Note: the PDK is modified. The flow below ran on IHP SG13G2 with a modified .lib file, in which the cells' delays, pin capacitances and power were randomly rescaled. The results are therefore not those of the original IHP SG13G2. The other PDK files (.lef, .gds, wire RC) are unchanged.

==> src/rtl/axi_slave_package.sv <==
// Shared AXI slave definitions.
// Holds the AXI ID width, the AXI response code enum, the packed word that
// travels through the write-response FIFO, and the B-channel FSM state type.
package axi_slave_package;

  localparam int ID_WIDTH = 4;

  typedef enum logic [1:0] {
    OKAY   = 2'b00,
    EXOKAY = 2'b01,
    SLVERR = 2'b10,
    DECERR = 2'b11
  } Resp_t;

  // One buffered write response: ID in the upper bits, response code below.
  typedef struct packed {
    logic [ID_WIDTH-1:0] id;
    Resp_t               resp;
  } b_resp_t;

  typedef enum logic {
    ST_IDLE = 1'b0,
    ST_SEND = 1'b1
  } b_state_t;

endpackage

==> src/rtl/axi_slave_resp_fifo.sv <==
// Generic synchronous FIFO for internal response words.
// Ports:
//   clk, rst      : clock and synchronous active-high reset
//   push, wdata   : write strobe and word; dropped when full without a same-cycle pop
//   pop, rdata    : read strobe and head word (rdata is the current head, valid when !empty)
//   full, empty   : derived from the pointers only
//   overflow      : sticky flag, set the cycle after a push was dropped, cleared by reset
// Pointers carry one extra wrap bit so full and empty are distinguishable.
module axi_slave_resp_fifo #(
  parameter int  DEPTH  = 8,
  parameter type word_t = logic [7:0]
) (
  input  logic  clk,
  input  logic  rst,
  input  logic  push,
  input  word_t wdata,
  input  logic  pop,
  output word_t rdata,
  output logic  full,
  output logic  empty,
  output logic  overflow
);

  localparam int             AW      = $clog2(DEPTH);
  localparam logic [AW:0]    PTR_ONE = {{AW{1'b0}}, 1'b1};

  logic [AW:0] wr_ptr_r;
  logic [AW:0] rd_ptr_r;
  logic        overflow_r;
  word_t       mem_r [DEPTH];
  logic        pop_ok_s;
  logic        push_ok_s;

  assign empty = (wr_ptr_r == rd_ptr_r);
  assign full  = (wr_ptr_r[AW-1:0] == rd_ptr_r[AW-1:0]) && (wr_ptr_r[AW] != rd_ptr_r[AW]);

  // A pop frees the slot in the same cycle, so a push at full with a pop is accepted.
  assign pop_ok_s  = pop && !empty;
  assign push_ok_s = push && (!full || pop_ok_s);

  assign rdata    = mem_r[rd_ptr_r[AW-1:0]];
  assign overflow = overflow_r;

  // Pointer and sticky overflow state.
  always_ff @(posedge clk) begin
    if (rst) begin
      wr_ptr_r   <= {(AW+1){1'b0}};
      rd_ptr_r   <= {(AW+1){1'b0}};
      overflow_r <= 1'b0;
    end else begin
      if (push_ok_s) begin
        wr_ptr_r <= wr_ptr_r + PTR_ONE;
      end
      if (pop_ok_s) begin
        rd_ptr_r <= rd_ptr_r + PTR_ONE;
      end
      if (push && !push_ok_s) begin
        overflow_r <= 1'b1;
      end
    end
  end

  // Storage array; contents are don't-care until written, so no reset.
  always_ff @(posedge clk) begin
    if (push_ok_s) begin
      mem_r[wr_ptr_r[AW-1:0]] <= wdata;
    end
  end

endmodule

==> src/rtl/axi_slave_b_resp_channel.sv <==
// AXI4 write-response (B) channel driver.
// Buffers one-cycle internal response pulses in a FIFO and presents them on
// the B channel with a full BVALID/BREADY handshake, in arrival order.
// Ports:
//   ACLK, ARESET                   : clock, synchronous active-high reset
//   int_BID, int_BRESP, int_BVALID : internal push (no backpressure)
//   o_full, o_overflow             : FIFO full status, sticky dropped-push flag
//   BID, BRESP, BVALID, BREADY     : AXI B channel toward the master
// All B outputs are flops; BVALID has no combinational path from BREADY.
module axi_slave_b_resp_channel
  import axi_slave_package::*;
#(
  parameter int DEPTH = 8
) (
  input  logic                ACLK,
  input  logic                ARESET,
  input  logic [ID_WIDTH-1:0] int_BID,
  input  Resp_t               int_BRESP,
  input  logic                int_BVALID,
  output logic                o_full,
  output logic                o_overflow,
  output logic [ID_WIDTH-1:0] BID,
  output Resp_t               BRESP,
  output logic                BVALID,
  input  logic                BREADY
);

  b_state_t state_r;
  b_state_t state_s;
  b_resp_t  out_r;
  b_resp_t  head_s;
  b_resp_t  wr_word_s;
  logic     bvalid_r;
  logic     bvalid_s;
  logic     pop_s;
  logic     empty_s;

  assign wr_word_s = '{id: int_BID, resp: int_BRESP};

  axi_slave_resp_fifo #(
    .DEPTH  (DEPTH),
    .word_t (b_resp_t)
  ) u_fifo (
    .clk      (ACLK),
    .rst      (ARESET),
    .push     (int_BVALID),
    .wdata    (wr_word_s),
    .pop      (pop_s),
    .rdata    (head_s),
    .full     (o_full),
    .empty    (empty_s),
    .overflow (o_overflow)
  );

  // Next-state logic: load the output register whenever it is empty or being
  // handed off this cycle, which yields bubble-free back-to-back beats.
  always_comb begin
    state_s  = state_r;
    bvalid_s = bvalid_r;
    pop_s    = 1'b0;
    case (state_r)
      ST_IDLE: begin
        if (!empty_s) begin
          pop_s    = 1'b1;
          bvalid_s = 1'b1;
          state_s  = ST_SEND;
        end else begin
          bvalid_s = 1'b0;
        end
      end
      ST_SEND: begin
        if (BREADY) begin
          if (!empty_s) begin
            pop_s    = 1'b1;
            bvalid_s = 1'b1;
          end else begin
            bvalid_s = 1'b0;
            state_s  = ST_IDLE;
          end
        end else begin
          bvalid_s = 1'b1;
        end
      end
      default: begin
        bvalid_s = 1'b0;
        state_s  = ST_IDLE;
      end
    endcase
  end

  // State, BVALID and output-register flops; reset also flushes a beat on B.
  always_ff @(posedge ACLK) begin
    if (ARESET) begin
      state_r  <= ST_IDLE;
      bvalid_r <= 1'b0;
      out_r    <= '{id: {ID_WIDTH{1'b0}}, resp: OKAY};
    end else begin
      state_r  <= state_s;
      bvalid_r <= bvalid_s;
      if (pop_s) begin
        out_r <= head_s;
      end
    end
  end

  assign BVALID = bvalid_r;
  assign BID    = out_r.id;
  assign BRESP  = out_r.resp;

endmodule

==> config.mk <==
export PLATFORM = ihp-sg13g2
export DESIGN_NAME = axi_slave_b_resp_channel
export DESIGN_NICKNAME = d
export VERILOG_FILES = /design/src/rtl/axi_slave_package.sv /design/src/rtl/axi_slave_resp_fifo.sv /design/src/rtl/axi_slave_b_resp_channel.sv
export SDC_FILE = /design/constraint.sdc
export NUM_CORES = 1
export LEC_CHECK = 0
export ABC_CLOCK_PERIOD_IN_PS = 1250
export CELL_PAD_IN_SITES_DETAIL_PLACEMENT = 0
export CELL_PAD_IN_SITES_GLOBAL_PLACEMENT = 1
export CORE_ASPECT_RATIO = 1.5
export CORE_MARGIN = 20
export CORE_UTILIZATION = 53
export DETAILED_ROUTE_END_ITERATION = 8
export DONT_BUFFER_PORTS = 1
export LIB_FILES = /design/modified/sg13g2_stdcell_typ_1p20V_25C.lib
export PLACE_DENSITY_LB_ADDON = 0.1
export RECOVER_POWER = 25
export SYNTH_ARGS = -nofsm -noshare
export SYNTH_HDL_FRONTEND = slang
export SYNTH_SLANG_ARGS = --single-unit
==> constraint.sdc <==
create_clock -name ACLK -period 1.25 [get_ports ACLK]
set_input_delay 0.25 -clock ACLK [delete_from_list [all_inputs] [get_ports ACLK]]
set_output_delay 0.25 -clock ACLK [all_outputs]
set_load 0.1 [all_outputs]
==> ihp-sg13g2_excerpts/config.mk <==
# From ihp-sg13g2/config.mk (excerpt)
# The design's config.mk overrides what is set with ?=.
export DONT_USE_CELLS += \
sg13g2_lgcp_1 \
sg13g2_sighold \
sg13g2_slgcp_1 \
sg13g2_dfrbp_2
export CORE_MARGIN ?= 17.5
export PLACE_DENSITY ?= 0.65
export MIN_ROUTING_LAYER    ?= Metal2
export MAX_ROUTING_LAYER    ?= Metal5
==> ihp-sg13g2_excerpts/tech.lef <==
# From ihp-sg13g2/lef/sg13g2_tech.lef (excerpt)
LAYER Metal2
  TYPE ROUTING ;
  DIRECTION VERTICAL ;
  PITCH 0.48 ;
  WIDTH 0.20 ;
END Metal2
LAYER Metal3
  TYPE ROUTING ;
  DIRECTION HORIZONTAL ;
  PITCH 0.42 ;
  WIDTH 0.20 ;
END Metal3
LAYER Metal4
  TYPE ROUTING ;
  DIRECTION VERTICAL ;
  PITCH 0.48 ;
  WIDTH 0.20 ;
END Metal4
LAYER Metal5
  TYPE ROUTING ;
  DIRECTION HORIZONTAL ;
  PITCH 0.42 ;
  WIDTH 0.20 ;
END Metal5
# From ihp-sg13g2/lef/sg13g2_stdcell.lef (excerpt)
SITE CoreSite
  CLASS CORE ;
  SIZE 0.48 BY 3.78 ;
END CoreSite
==> ihp-sg13g2_excerpts/setRC.tcl <==
# From ihp-sg13g2/setRC.tcl (excerpt)
# kohm/um and pF/um, for estimates until the routed wires are extracted.
set_layer_rc -layer Metal2 -resistance 2.53519E-03 -capacitance 1.69121E-04
set_layer_rc -layer Metal3 -resistance 1.54329E-03 -capacitance 1.82832E-04
set_layer_rc -layer Metal4 -resistance 6.31424E-04 -capacitance 1.66454E-04
set_layer_rc -layer Metal5 -resistance 6.84051E-04 -capacitance 8.57431E-05
set_wire_rc -signal -resistance 2.07259E-03 -capacitance 1.73072E-04
set_wire_rc -clock -resistance 2.48603E-03 -capacitance 1.44812E-04
==> ihp-sg13g2_excerpts/modified/cells.lib <==
/* modified .lib (not the original values) */
/* Excerpt of the modified library that the flow read. It holds, for a selection of cell families,
   the type with the most total area after synthesis. Some cells of the worst setup path after
   synthesis are included. Delay tables are given for some arcs of that path, cut to the rows and
   columns near its slews and loads. Further tables are examples, with their first few index points
   only. Other cells, attributes and tables are omitted. */
/* /design/modified/sg13g2_stdcell_typ_1p20V_25C.lib (modified) */
library (sg13g2_stdcell_typ_1p20V_25C) {
  delay_model : table_lookup;
  capacitive_load_unit (1,pf);
  leakage_power_unit : "1pW";
  time_unit : "1ns";
  voltage_unit : "1V";
  nom_voltage : 1.2;
  power_lut_template (POWER_7x7ds1) {
    variable_1 : input_transition_time;
    variable_2 : total_output_net_capacitance;
  }
  lu_table_template (TIMING_DELAY_7x7ds1) {
    variable_1 : input_net_transition;
    variable_2 : total_output_net_capacitance;
  }
  power_lut_template (passive_POWER_7x1ds1) {
    variable_1 : input_transition_time;
  }
  cell (sg13g2_a21oi_1) {
    area : 9.072;
    cell_leakage_power : 72.1205;
    pin (Y) {
      direction : "output";
      function : "!((A1*A2)+B1)";
      timing () {
        related_pin : "A1";
        timing_sense : negative_unate;
        timing_type : combinational;
        cell_rise (TIMING_DELAY_7x7ds1) {
          index_1 ("0.0186, 0.0966");
          index_2 ("0.001, 0.0234");
          values ( \
            "0.0422192, 0.160833", \
            "0.065383, 0.190046" \
          );
        }
      }
    }
    pin (A1) {
      direction : "input";
      capacitance : 0.0039181;
    }
    pin (A2) {
      direction : "input";
      capacitance : 0.00396434;
    }
    pin (B1) {
      direction : "input";
      capacitance : 0.00374178;
    }
  }
  cell (sg13g2_and3_1) {
    area : 12.7008;
    cell_leakage_power : 67.4645;
    pin (X) {
      direction : "output";
      function : "(A*B*C)";
      timing () {
        related_pin : "A";
        timing_sense : positive_unate;
        timing_type : combinational;
        cell_rise (TIMING_DELAY_7x7ds1) {
          index_1 ("0.0186, 0.0966");
          index_2 ("0.001, 0.0234, 0.039");
          values ( \
            "0.0719203, 0.132406, 0.167577", \
            "0.09736, 0.158254, 0.193655" \
          );
        }
      }
    }
    pin (A) {
      direction : "input";
      capacitance : 0.00248501;
    }
    pin (B) {
      direction : "input";
      capacitance : 0.00246412;
    }
    pin (C) {
      direction : "input";
      capacitance : 0.00247203;
    }
  }
  cell (sg13g2_buf_1) {
    area : 7.2576;
    cell_leakage_power : 51.849;
    pin (X) {
      direction : "output";
      function : "A";
      timing () {
        related_pin : "A";
        timing_sense : positive_unate;
        timing_type : combinational;
        cell_rise (TIMING_DELAY_7x7ds1) {
          index_1 ("0.0966, 0.174, 0.3294");
          index_2 ("0.001, 0.0234, 0.039, 0.0648");
          values ( \
            "0.0879528, 0.158182, 0.204448, 0.280571", \
            "0.110015, 0.181026, 0.227204, 0.303456", \
            "0.140882, 0.214866, 0.260957, 0.336865" \
          );
        }
      }
    }
    pin (A) {
      direction : "input";
      capacitance : 0.00233129;
    }
  }
  cell (sg13g2_buf_2) {
    area : 9.072;
    pin (X) {
      direction : "output";
      function : "A";
      timing () {
        related_pin : "A";
        timing_sense : positive_unate;
        timing_type : combinational;
        cell_rise (TIMING_DELAY_7x7ds1) {
          index_1 ("0.0186, 0.0966, 0.174");
          index_2 ("0.001, 0.0468, 0.078");
          values ( \
            "0.0594324, 0.133774, 0.180165", \
            "0.0991189, 0.174606, 0.220946", \
            "0.124797, 0.201855, 0.248266" \
          );
        }
      }
    }
    pin (A) {
      direction : "input";
      capacitance : 0.00269784;
    }
  }
  cell (sg13g2_dfrbpq_1) {
    area : 48.9888;
    cell_leakage_power : 214.417;
    pin (Q) {
      direction : "output";
      function : "IQ";
      timing () {
        related_pin : "CLK";
        timing_sense : non_unate;
        timing_type : rising_edge;
        cell_rise (TIMING_DELAY_7x7ds1) {
          index_1 ("0.0186, 0.0966");
          index_2 ("0.0648, 0.108");
          values ( \
            "0.319905, 0.43347", \
            "0.355914, 0.469554" \
          );
        }
      }
    }
    pin (CLK) {
      direction : "input";
      capacitance : 0.00249271;
      internal_power () {
        rise_power (passive_POWER_7x1ds1) {
          index_1 ("0.0186, 0.0966");
          values ( \
            "0.0150236, 0.0144983" \
          );
        }
      }
    }
    pin (D) {
      direction : "input";
      capacitance : 0.00127766;
    }
    pin (RESET_B) {
      direction : "input";
      capacitance : 0.00457799;
    }
    ff (IQ,IQN) {
      clear : "RESET_B'";
      clocked_on : "CLK";
      next_state : "D";
    }
  }
  cell (sg13g2_inv_1) {
    area : 5.4432;
    cell_leakage_power : 26.4613;
    pin (Y) {
      direction : "output";
      function : "!(A)";
      timing () {
        related_pin : "A";
        timing_sense : negative_unate;
        timing_type : combinational;
        cell_rise (TIMING_DELAY_7x7ds1) {
          index_1 ("0.0186, 0.0966");
          index_2 ("0.001, 0.0234");
          values ( \
            "0.0185082, 0.0764072", \
            "0.0358501, 0.114641" \
          );
        }
      }
    }
    pin (A) {
      direction : "input";
      capacitance : 0.00346961;
    }
  }
  cell (sg13g2_mux2_1) {
    area : 18.144;
    cell_leakage_power : 108.389;
    pin (X) {
      direction : "output";
      function : "(!S*A0)+(S*A1)";
      timing () {
        related_pin : "A0";
        timing_sense : positive_unate;
        timing_type : combinational;
        cell_rise (TIMING_DELAY_7x7ds1) {
          index_1 ("0.0186, 0.0966, 0.174");
          index_2 ("0.001, 0.0234, 0.039");
          values ( \
            "0.0451022, 0.0854183, 0.11076", \
            "0.0653764, 0.105882, 0.131279", \
            "0.0791729, 0.120189, 0.145667" \
          );
        }
      }
      internal_power () {
        related_pin : "S";
        rise_power (POWER_7x7ds1) {
          index_1 ("0.0186, 0.0966");
          index_2 ("0.001, 0.0234");
          values ( \
            "0.0142505, 0.0148481", \
            "0.0141071, 0.0146744" \
          );
        }
      }
    }
    pin (A0) {
      direction : "input";
      capacitance : 0.0035313;
    }
    pin (A1) {
      direction : "input";
      capacitance : 0.00366345;
    }
    pin (S) {
      direction : "input";
      capacitance : 0.00641389;
    }
  }
  cell (sg13g2_nand3_1) {
    area : 9.072;
    cell_leakage_power : 72.3634;
    pin (Y) {
      direction : "output";
      function : "!(A*B*C)";
      timing () {
        related_pin : "A";
        timing_sense : negative_unate;
        timing_type : combinational;
        cell_rise (TIMING_DELAY_7x7ds1) {
          index_1 ("0.0186, 0.0966");
          index_2 ("0.001, 0.0234");
          values ( \
            "0.0148588, 0.0518446", \
            "0.0285906, 0.0767734" \
          );
        }
      }
    }
    pin (A) {
      direction : "input";
      capacitance : 0.00313895;
    }
    pin (B) {
      direction : "input";
      capacitance : 0.00328034;
    }
    pin (C) {
      direction : "input";
      capacitance : 0.0032473;
    }
  }
  cell (sg13g2_nor2b_1) {
    area : 9.072;
    pin (Y) {
      direction : "output";
      function : "!(A+!B_N)";
      timing () {
        related_pin : "B_N";
        timing_sense : positive_unate;
        timing_type : combinational;
        cell_rise (TIMING_DELAY_7x7ds1) {
          index_1 ("0.174, 0.3294, 0.6408");
          index_2 ("0.001, 0.0234");
          values ( \
            "0.0965116, 0.196632", \
            "0.119822, 0.220547", \
            "0.151755, 0.254852" \
          );
        }
      }
    }
    pin (A) {
      direction : "input";
      capacitance : 0.00385899;
    }
    pin (B_N) {
      direction : "input";
      capacitance : 0.00299103;
    }
  }
  cell (sg13g2_nor3_1) {
    area : 9.072;
    cell_leakage_power : 58.0013;
    pin (Y) {
      direction : "output";
      function : "!(A+B+C)";
      internal_power () {
        related_pin : "C";
        rise_power (POWER_7x7ds1) {
          index_1 ("0.0186, 0.0966, 0.174");
          index_2 ("0.001, 0.0234, 0.039");
          values ( \
            "0.00413958, 0.00459493, 0.00458597", \
            "0.00395146, 0.00429597, 0.00431699", \
            "0.00411557, 0.00421826, 0.00424008" \
          );
        }
      }
    }
    pin (A) {
      direction : "input";
      capacitance : 0.00397449;
    }
    pin (B) {
      direction : "input";
      capacitance : 0.00398938;
    }
    pin (C) {
      direction : "input";
      capacitance : 0.00382636;
    }
  }
  cell (sg13g2_o21ai_1) {
    area : 9.072;
    cell_leakage_power : 75.984;
    pin (Y) {
      direction : "output";
      function : "!((A1+A2)*B1)";
      timing () {
        related_pin : "A1";
        timing_sense : negative_unate;
        timing_type : combinational;
        cell_fall (TIMING_DELAY_7x7ds1) {
          index_1 ("0.174, 0.3294");
          index_2 ("0.001, 0.0234");
          values ( \
            "0.0853917, 0.195983", \
            "0.105896, 0.241822" \
          );
        }
      }
    }
    pin (A1) {
      direction : "input";
      capacitance : 0.00343898;
    }
    pin (A2) {
      direction : "input";
      capacitance : 0.00340741;
    }
    pin (B1) {
      direction : "input";
      capacitance : 0.00327382;
    }
  }
  cell (sg13g2_tiehi) {
    area : 7.2576;
    cell_leakage_power : 48.7755;
    pin (L_HI) {
      direction : "output";
      function : "1";
    }
  }
  cell (sg13g2_xnor2_1) {
    area : 14.5152;
    cell_leakage_power : 105.174;
    pin (Y) {
      direction : "output";
      function : "!(A^B)";
      timing () {
        related_pin : "A";
        timing_sense : non_unate;
        timing_type : combinational;
        cell_rise (TIMING_DELAY_7x7ds1) {
          index_1 ("0.0186, 0.0966, 0.174");
          index_2 ("0.001, 0.0234");
          values ( \
            "0.0462367, 0.158453", \
            "0.0696471, 0.185796", \
            "0.0841901, 0.209412" \
          );
        }
      }
    }
    pin (A) {
      direction : "input";
      capacitance : 0.00500339;
    }
    pin (B) {
      direction : "input";
      capacitance : 0.0045286;
    }
  }
}
The following results are with the modified .lib, not the original.
* Yosys cells after proc, flatten, opt, wreduce, memory -nomap -nowiden *
Memory sizes are Yosys's and may differ from the RTL's. A register that Yosys moved wholly into a read port is not among the register bits.
Index checks and enable logic that the tools add are counted.

word-level totals
  bits in registers = 10
  RAM bits = 48
  input port bits = 10
  memories = 1

cells by class
  add/subtract/negate cells = 2
  equal/unequal tests = 3
  multiplexer cells = 7
  bitwise operators = 1
  reductions and logical operators = 8

memory list
  memory        words  bits a word  rd ports  clocked after memory_dff  wr ports  line                       source
  u_fifo.mem_r  8      6            1         1                         1         axi_slave_resp_fifo.sv:30  word_t mem_r [DEPTH];

operators with widths
  kind                                                            number
  4-bit by 1-bit adder with 4-bit output (second input constant)  2
  1-bit 2-to-1 mux                                                5
  4-bit == test                                                   1
  1-bit logical AND                                               4
  1-bit one-hot mux with 2 select lines                           2
  3-bit == test                                                   1
  1-bit logical NOT                                               3
  1-bit logical OR                                                1
  1-bit inequality test                                           1
  1-bit NOT                                                       1

* Logic depth before layout (Yosys ltp) *
  depth after elaboration = 9
  gate-level depth with buffers = 7

* Cells and area by module *
From an unflattened synthesis, not the netlist that was laid out.

unflattened totals
  cells, all modules = 242
  area total of the unflattened synthesis = 5927.6 um^2

modules (own cells, without submodules)
  module                    times used  cells an instance  area each (um^2)
  axi_slave_resp_fifo       1           211                5290.8
  axi_slave_b_resp_channel  1           31                 636.9

* Worst setup path before layout *
Ideal clock, no wire load.

  path type = register to register
  start point = register, netlist name BVALID
  end point = register u_fifo.rd_ptr_r[0]
  setup time = 120 ps
  data arrival time = 1064 ps
  data required time = 1130 ps
  slack = 67 ps
  cell stages (with the launch flop) = 6
  cell sequence = dfrbpq_1 -> nor2b_1 -> buf_2 -> buf_1 -> o21ai_1 -> a21oi_1

RTL lines
  item                  line                       source
  to (signal assigned)  axi_slave_resp_fifo.sv:48  rd_ptr_r <= {(AW+1){1'b0}};
  to (signal assigned)  axi_slave_resp_fifo.sv:55  rd_ptr_r <= rd_ptr_r + PTR_ONE;
  to (decl)             axi_slave_resp_fifo.sv:28  logic [AW:0] rd_ptr_r;

* Worst setup path after layout *
  start point = register u_fifo.wr_ptr_r[3]
  end point = output port o_full

between the ends
  word-level cells in the longest chain between the ends = 2

ends and longest elaborated chain
  item                    line                            source
  from (decl)             axi_slave_resp_fifo.sv:27       logic [AW:0] wr_ptr_r;
  from (signal assigned)  axi_slave_resp_fifo.sv:47       wr_ptr_r <= {(AW+1){1'b0}};
  from (signal assigned)  axi_slave_resp_fifo.sv:52       wr_ptr_r <= wr_ptr_r + PTR_ONE;
  1-bit inequality test   axi_slave_resp_fifo.sv:35       assign full = (wr_ptr_r[AW-1:0] == rd_ptr_r[AW-1:0]) && (wr_ptr_r[AW] != rd_ptr_r[AW]);
  1-bit logical AND       axi_slave_resp_fifo.sv:35
  to (decl)               axi_slave_b_resp_channel.sv:20  output logic o_full,

No other way between the ends.

* The excerpt's cells in the synthesized netlist *
cells by type
  cell                           number  total area (um^2)
  dfrbpq_1                       64      3135.3
  mux2_1                         61      1106.8
  nor3_1                         16      145.2
  a21oi_1                        11      99.8
  buf_1                          13      94.3
  nor2b_1                        8       72.6
  buf_2                          7       63.5
  xnor2_1                        4       58.1
  o21ai_1                        6       54.4
  nand3_1                        4       36.3
  inv_1                          5       27.2
  and3_1                         1       12.7
  tiehi                          1       7.3
  types not in the excerpt (13)  46      885.4
  all cells                      247     5798.8

* Worst setup path after synthesis, arc by arc *
Ideal clock, no wire load.

start of the path
  path type = register to register
  launch clock arrival = 0.0000 ns

arcs
  cell      arc       edge in and out  input slew (ns)  fanout  load capacitance (pF)  cell delay (ns)  arrival at the output (ns)
  dfrbpq_1  CLK to Q  rise to rise     0.0000           3       0.1065                 0.4208           0.4208
  nor2b_1   B_N to Y  rise to rise     0.4143           1       0.0027                 0.1364           0.5572
  buf_2     A to X    rise to rise     0.0366           8       0.0464                 0.1426           0.6998
  buf_1     A to X    rise to rise     0.1098           10      0.0383                 0.2063           0.9062
  o21ai_1   A1 to Y   rise to fall     0.1740           1       0.0040                 0.1000           1.0062
  a21oi_1   A1 to Y   fall to rise     0.0647           1       0.0013                 0.0574           1.0635

end of the path
  data arrival time = 1.0635 ns
  data required time = 1.1302 ns
  slack = 0.0666 ns

The following results are with the modified .lib, not the original.
==> out/results.md <==
| Metric | Reported |
|:---|:---|
| Outcome | complete, but fails checks |
| Violated checks | max-fanout violations |
| Count of state elements after synthesis | 64 |
| Number of vias per cell after detailed routing | 6.10 |
| Dominant synthesized flop cell | sg13g2_dfrbpq_1 |
| Pwr Density | 1290 mW/mm² |
| Pins over their fanout limit | 1 |
| Clk Tree Root Cell | sg13g2_buf_4 |
| Netlist area before placement | 0.00580 mm² |
| Number of diodes added for antenna fixing | 0 |
| Total die area | 0.0211 mm² |
| Hold violation count in the final report | 0 |
| Number of vias after detailed routing | 2122 |
| Setup TNS after final layout | 0 ns |
| Max-cap violations | 0 |
| Post-route core utilization | 64.7% |
| Standard-cell row count | 33 |
| Via count of the first global-routing pass | 2186 |
| Max Slew Vio Count | 0 |
| Worst reg2reg path depth | 10 |
| Number of port buffers | 0 |
| Synth Area per Inst | 23.5 µm² |
| Worst slew margin | 82.3% |
| Commonest cells post-synth | sg13g2_dfrbpq_1 (64), sg13g2_mux2_1 (61), sg13g2_nor3_1 (16) |
| Post-synth top area share | 54.1% |
| YS warnings | 1 |
| Finished Layout Cells | 348 |
| Number of distinct library cells after synthesis | 26 |
| Setup repair after global routing missed its margin | yes |
| Total Nets Final | 360 |
| Die Ht | 168 µm |
| Effective utilization at floorplan | 54.7% |
| Max Clock Freq | 809 MHz |
| Fraction of layout cells with a size suffix above 1 | 11.5% |
| Total grt overflow | 0 |
| DRC | 0 |
| Mean routed wirelength per cell | 27.8 µm |
| Transition at the pin with the smallest max-transition slack | 0.444 ns |
| Footprint of the flip-flops and latches | 0.00314 mm² |
| Number of cells after detailed placement | 307 |
| Critical Path End Type | output port |
| Count leader, synth | sg13g2_dfrbpq_1 |
| Pin count of the biggest net entering global routing | 19 |
| Number of well taps | 0 |
| Final min period | 1.24 ns |
| Category of the worst setup path launch point | flip-flop |
| Wire length of the first global-routing pass | 15000 µm |
| Ports | 19 |
| Clock Sinks | 64 |
| Maximum buffer depth of the clock tree | 2 |
| Final setup violating endpoints | 0 |
| Length of the first detailed-routing pass in iterations | 4 |
| Clock insertion delay at the later pin of the skew report | 0.36 ns |
| Sequential share of the synthesized area | 54.1% |
| Width of the chip | 125 µm |
| Static leakage power | 204 nW |
| Multi-input logic area | 0.00235 mm² |
| Global placement routability congestion | 0.474 |
| Clock-pin slew of the registers on the worst-case setup and hold paths | 0.03 ns |
| Std-Cell Core Area | 0.0106 mm² |
| Path class of the lowest-slack min-delay path | in2reg |
| Cell type contributing the most total cell area after synthesis | sg13g2_dfrbpq_1 |
| Worst clock skew | 0.00551 ns |
| H-tree levels | 4 |
| Synthesized instance count | 247 |
| Count of cells along the worst hold path | 3 |
| Number of buffers created by CTS | 17 |
| Number of DRC markers after the initial detailed-route iteration | 137 |
| HPWL Detailed | 6720 µm |
| CP arrival | 0.99 ns |
| Maximum vdd drop | 0.00688 V |
| Worst Path Class, Setup | reg2out |
| Fill cell instance count of the final layout | 494 |
| Synth area leaders | sg13g2_dfrbpq_1 (54%), sg13g2_mux2_1 (19%), sg13g2_mux4_1 (7.9%) |
| Maximum fanout along the worst path | 4 |
| Overall routed net length | 9660 µm |
| CTS tree | done |
| Antenna violation net count after detailed routing | 0 |
| P&R area growth vs syn | 18.3% |
| Final cycle utilization of the critical path | 98.9% |
| Antenna violations before repair | 0 |
| Global-route total usage across every layer | 6.71% |
| Critical Path RT | 1.00 ns |
| WHS | 0.0504 ns |
==> worst max-delay path: stages (launching register included) <==
cell and delay (ns):
sg13g2_dfrbpq_2 0.20, sg13g2_xor2_1 0.13, sg13g2_nand4_1 0.15, sg13g2_inv_4 0.06, sg13g2_buf_16 0.10
==> logic make-up (layout without fill, tap and decap cells) <==
kind of cell / after synthesis / after routing / share of synthesized area, %
muxes: 73 / 73 / 27.0
DFF: 64 / 64 / 54.1
and+or+nand+nor: 49 / 49 / 7.54
buffers and inverters: 31 / 69 / 5.63
AOI/OAI and AO/OA: 21 / 21 / 3.66
xor gates and xnor gates: 8 / 8 / 2.00
other: 1 / 64 / 0.125
==> stage by stage <==
step	worst slack [ns]	power, mW	instance area, µm²
after floorplan	0.0666	6.61	6260
after global placement	0.0956	6.75	6150
after detailed placement	0.0907	6.77	6150
after CTS	0.00336	8.82	6780
after global routing	-0.0402	9.09	6860
final	0.0141	8.83	6860
==> state kept, by name, indices dropped and copies added (netlist names) <==
register / count
BID: 4
BRESP: 2
BVALID: 1
u_fifo.mem_r: 48
u_fifo.overflow: 1
u_fifo.rd_ptr_r: 4
u_fifo.wr_ptr_r: 4
==> layout by cell type (no fill, tap or decap), drive strengths merged <==
cell	n
a21oi	15
and3	1
buf	54
dfrbpq	64
dlygate4sd3	9
inv	6
mux2	61
mux4	12
nand2	3
nand2b	1
nand3	4
nand3b	1
nand4	3
nor2	10
nor2b	8
nor3	16
nor4	2
o21ai	6
tiehi	64
xnor2	4
xor2	4
==> worst paths after layout <==
check	endpoint	slack (ns)	from
min reg2reg	u_fifo.mem_r[3][4]	0.26	u_fifo.mem_r[3][4]
max reg2reg	u_fifo.rd_ptr_r[3]	0.04	u_fifo.wr_ptr_r[3]
min	u_fifo.wr_ptr_r[2]	0.05	int_BVALID
max	o_full	0.01	u_fifo.wr_ptr_r[3]
==> area by class of cell <==
type,count,share of cell area (%)
Tie cell,64,6.77
Timing Repair Buffer,46,6.87
Clock buffer,17,5.71
Inverter,6,0.555
Sequential cell,64,45.8
Multi-Input combinational cell,151,34.3
==> timing repair <==
item / CTS / global route
endpoints found under the hold margin: 62 / 0
pin swaps: 2 / 3
setup buffers: 7 / 6
endpoints found under the setup margin: 1 / 12
hold buffers: 9 / 0
gates resized for setup: 6 / 5
==> power breakdown <==
group	internal (mW)	total, mW	switching, mW
Combinational	1.13	1.76	0.630
Sequential	4.58	5.06	0.484
Clock	1.46	2.00	0.545
Total	7.17	8.83	1.66
==> per-layer routing <==
layer,vias up,wire length [µm],GRT usage (%),part of all wire [%]
Metal5,-,0,0,0
Metal4,0,275,0,2.8
Metal3,45,3750,9.49,39
Metal2,993,5630,18.5,58
Metal1,1084,-,-,-
No activity file was read; power rests on OpenSTA's default activity.
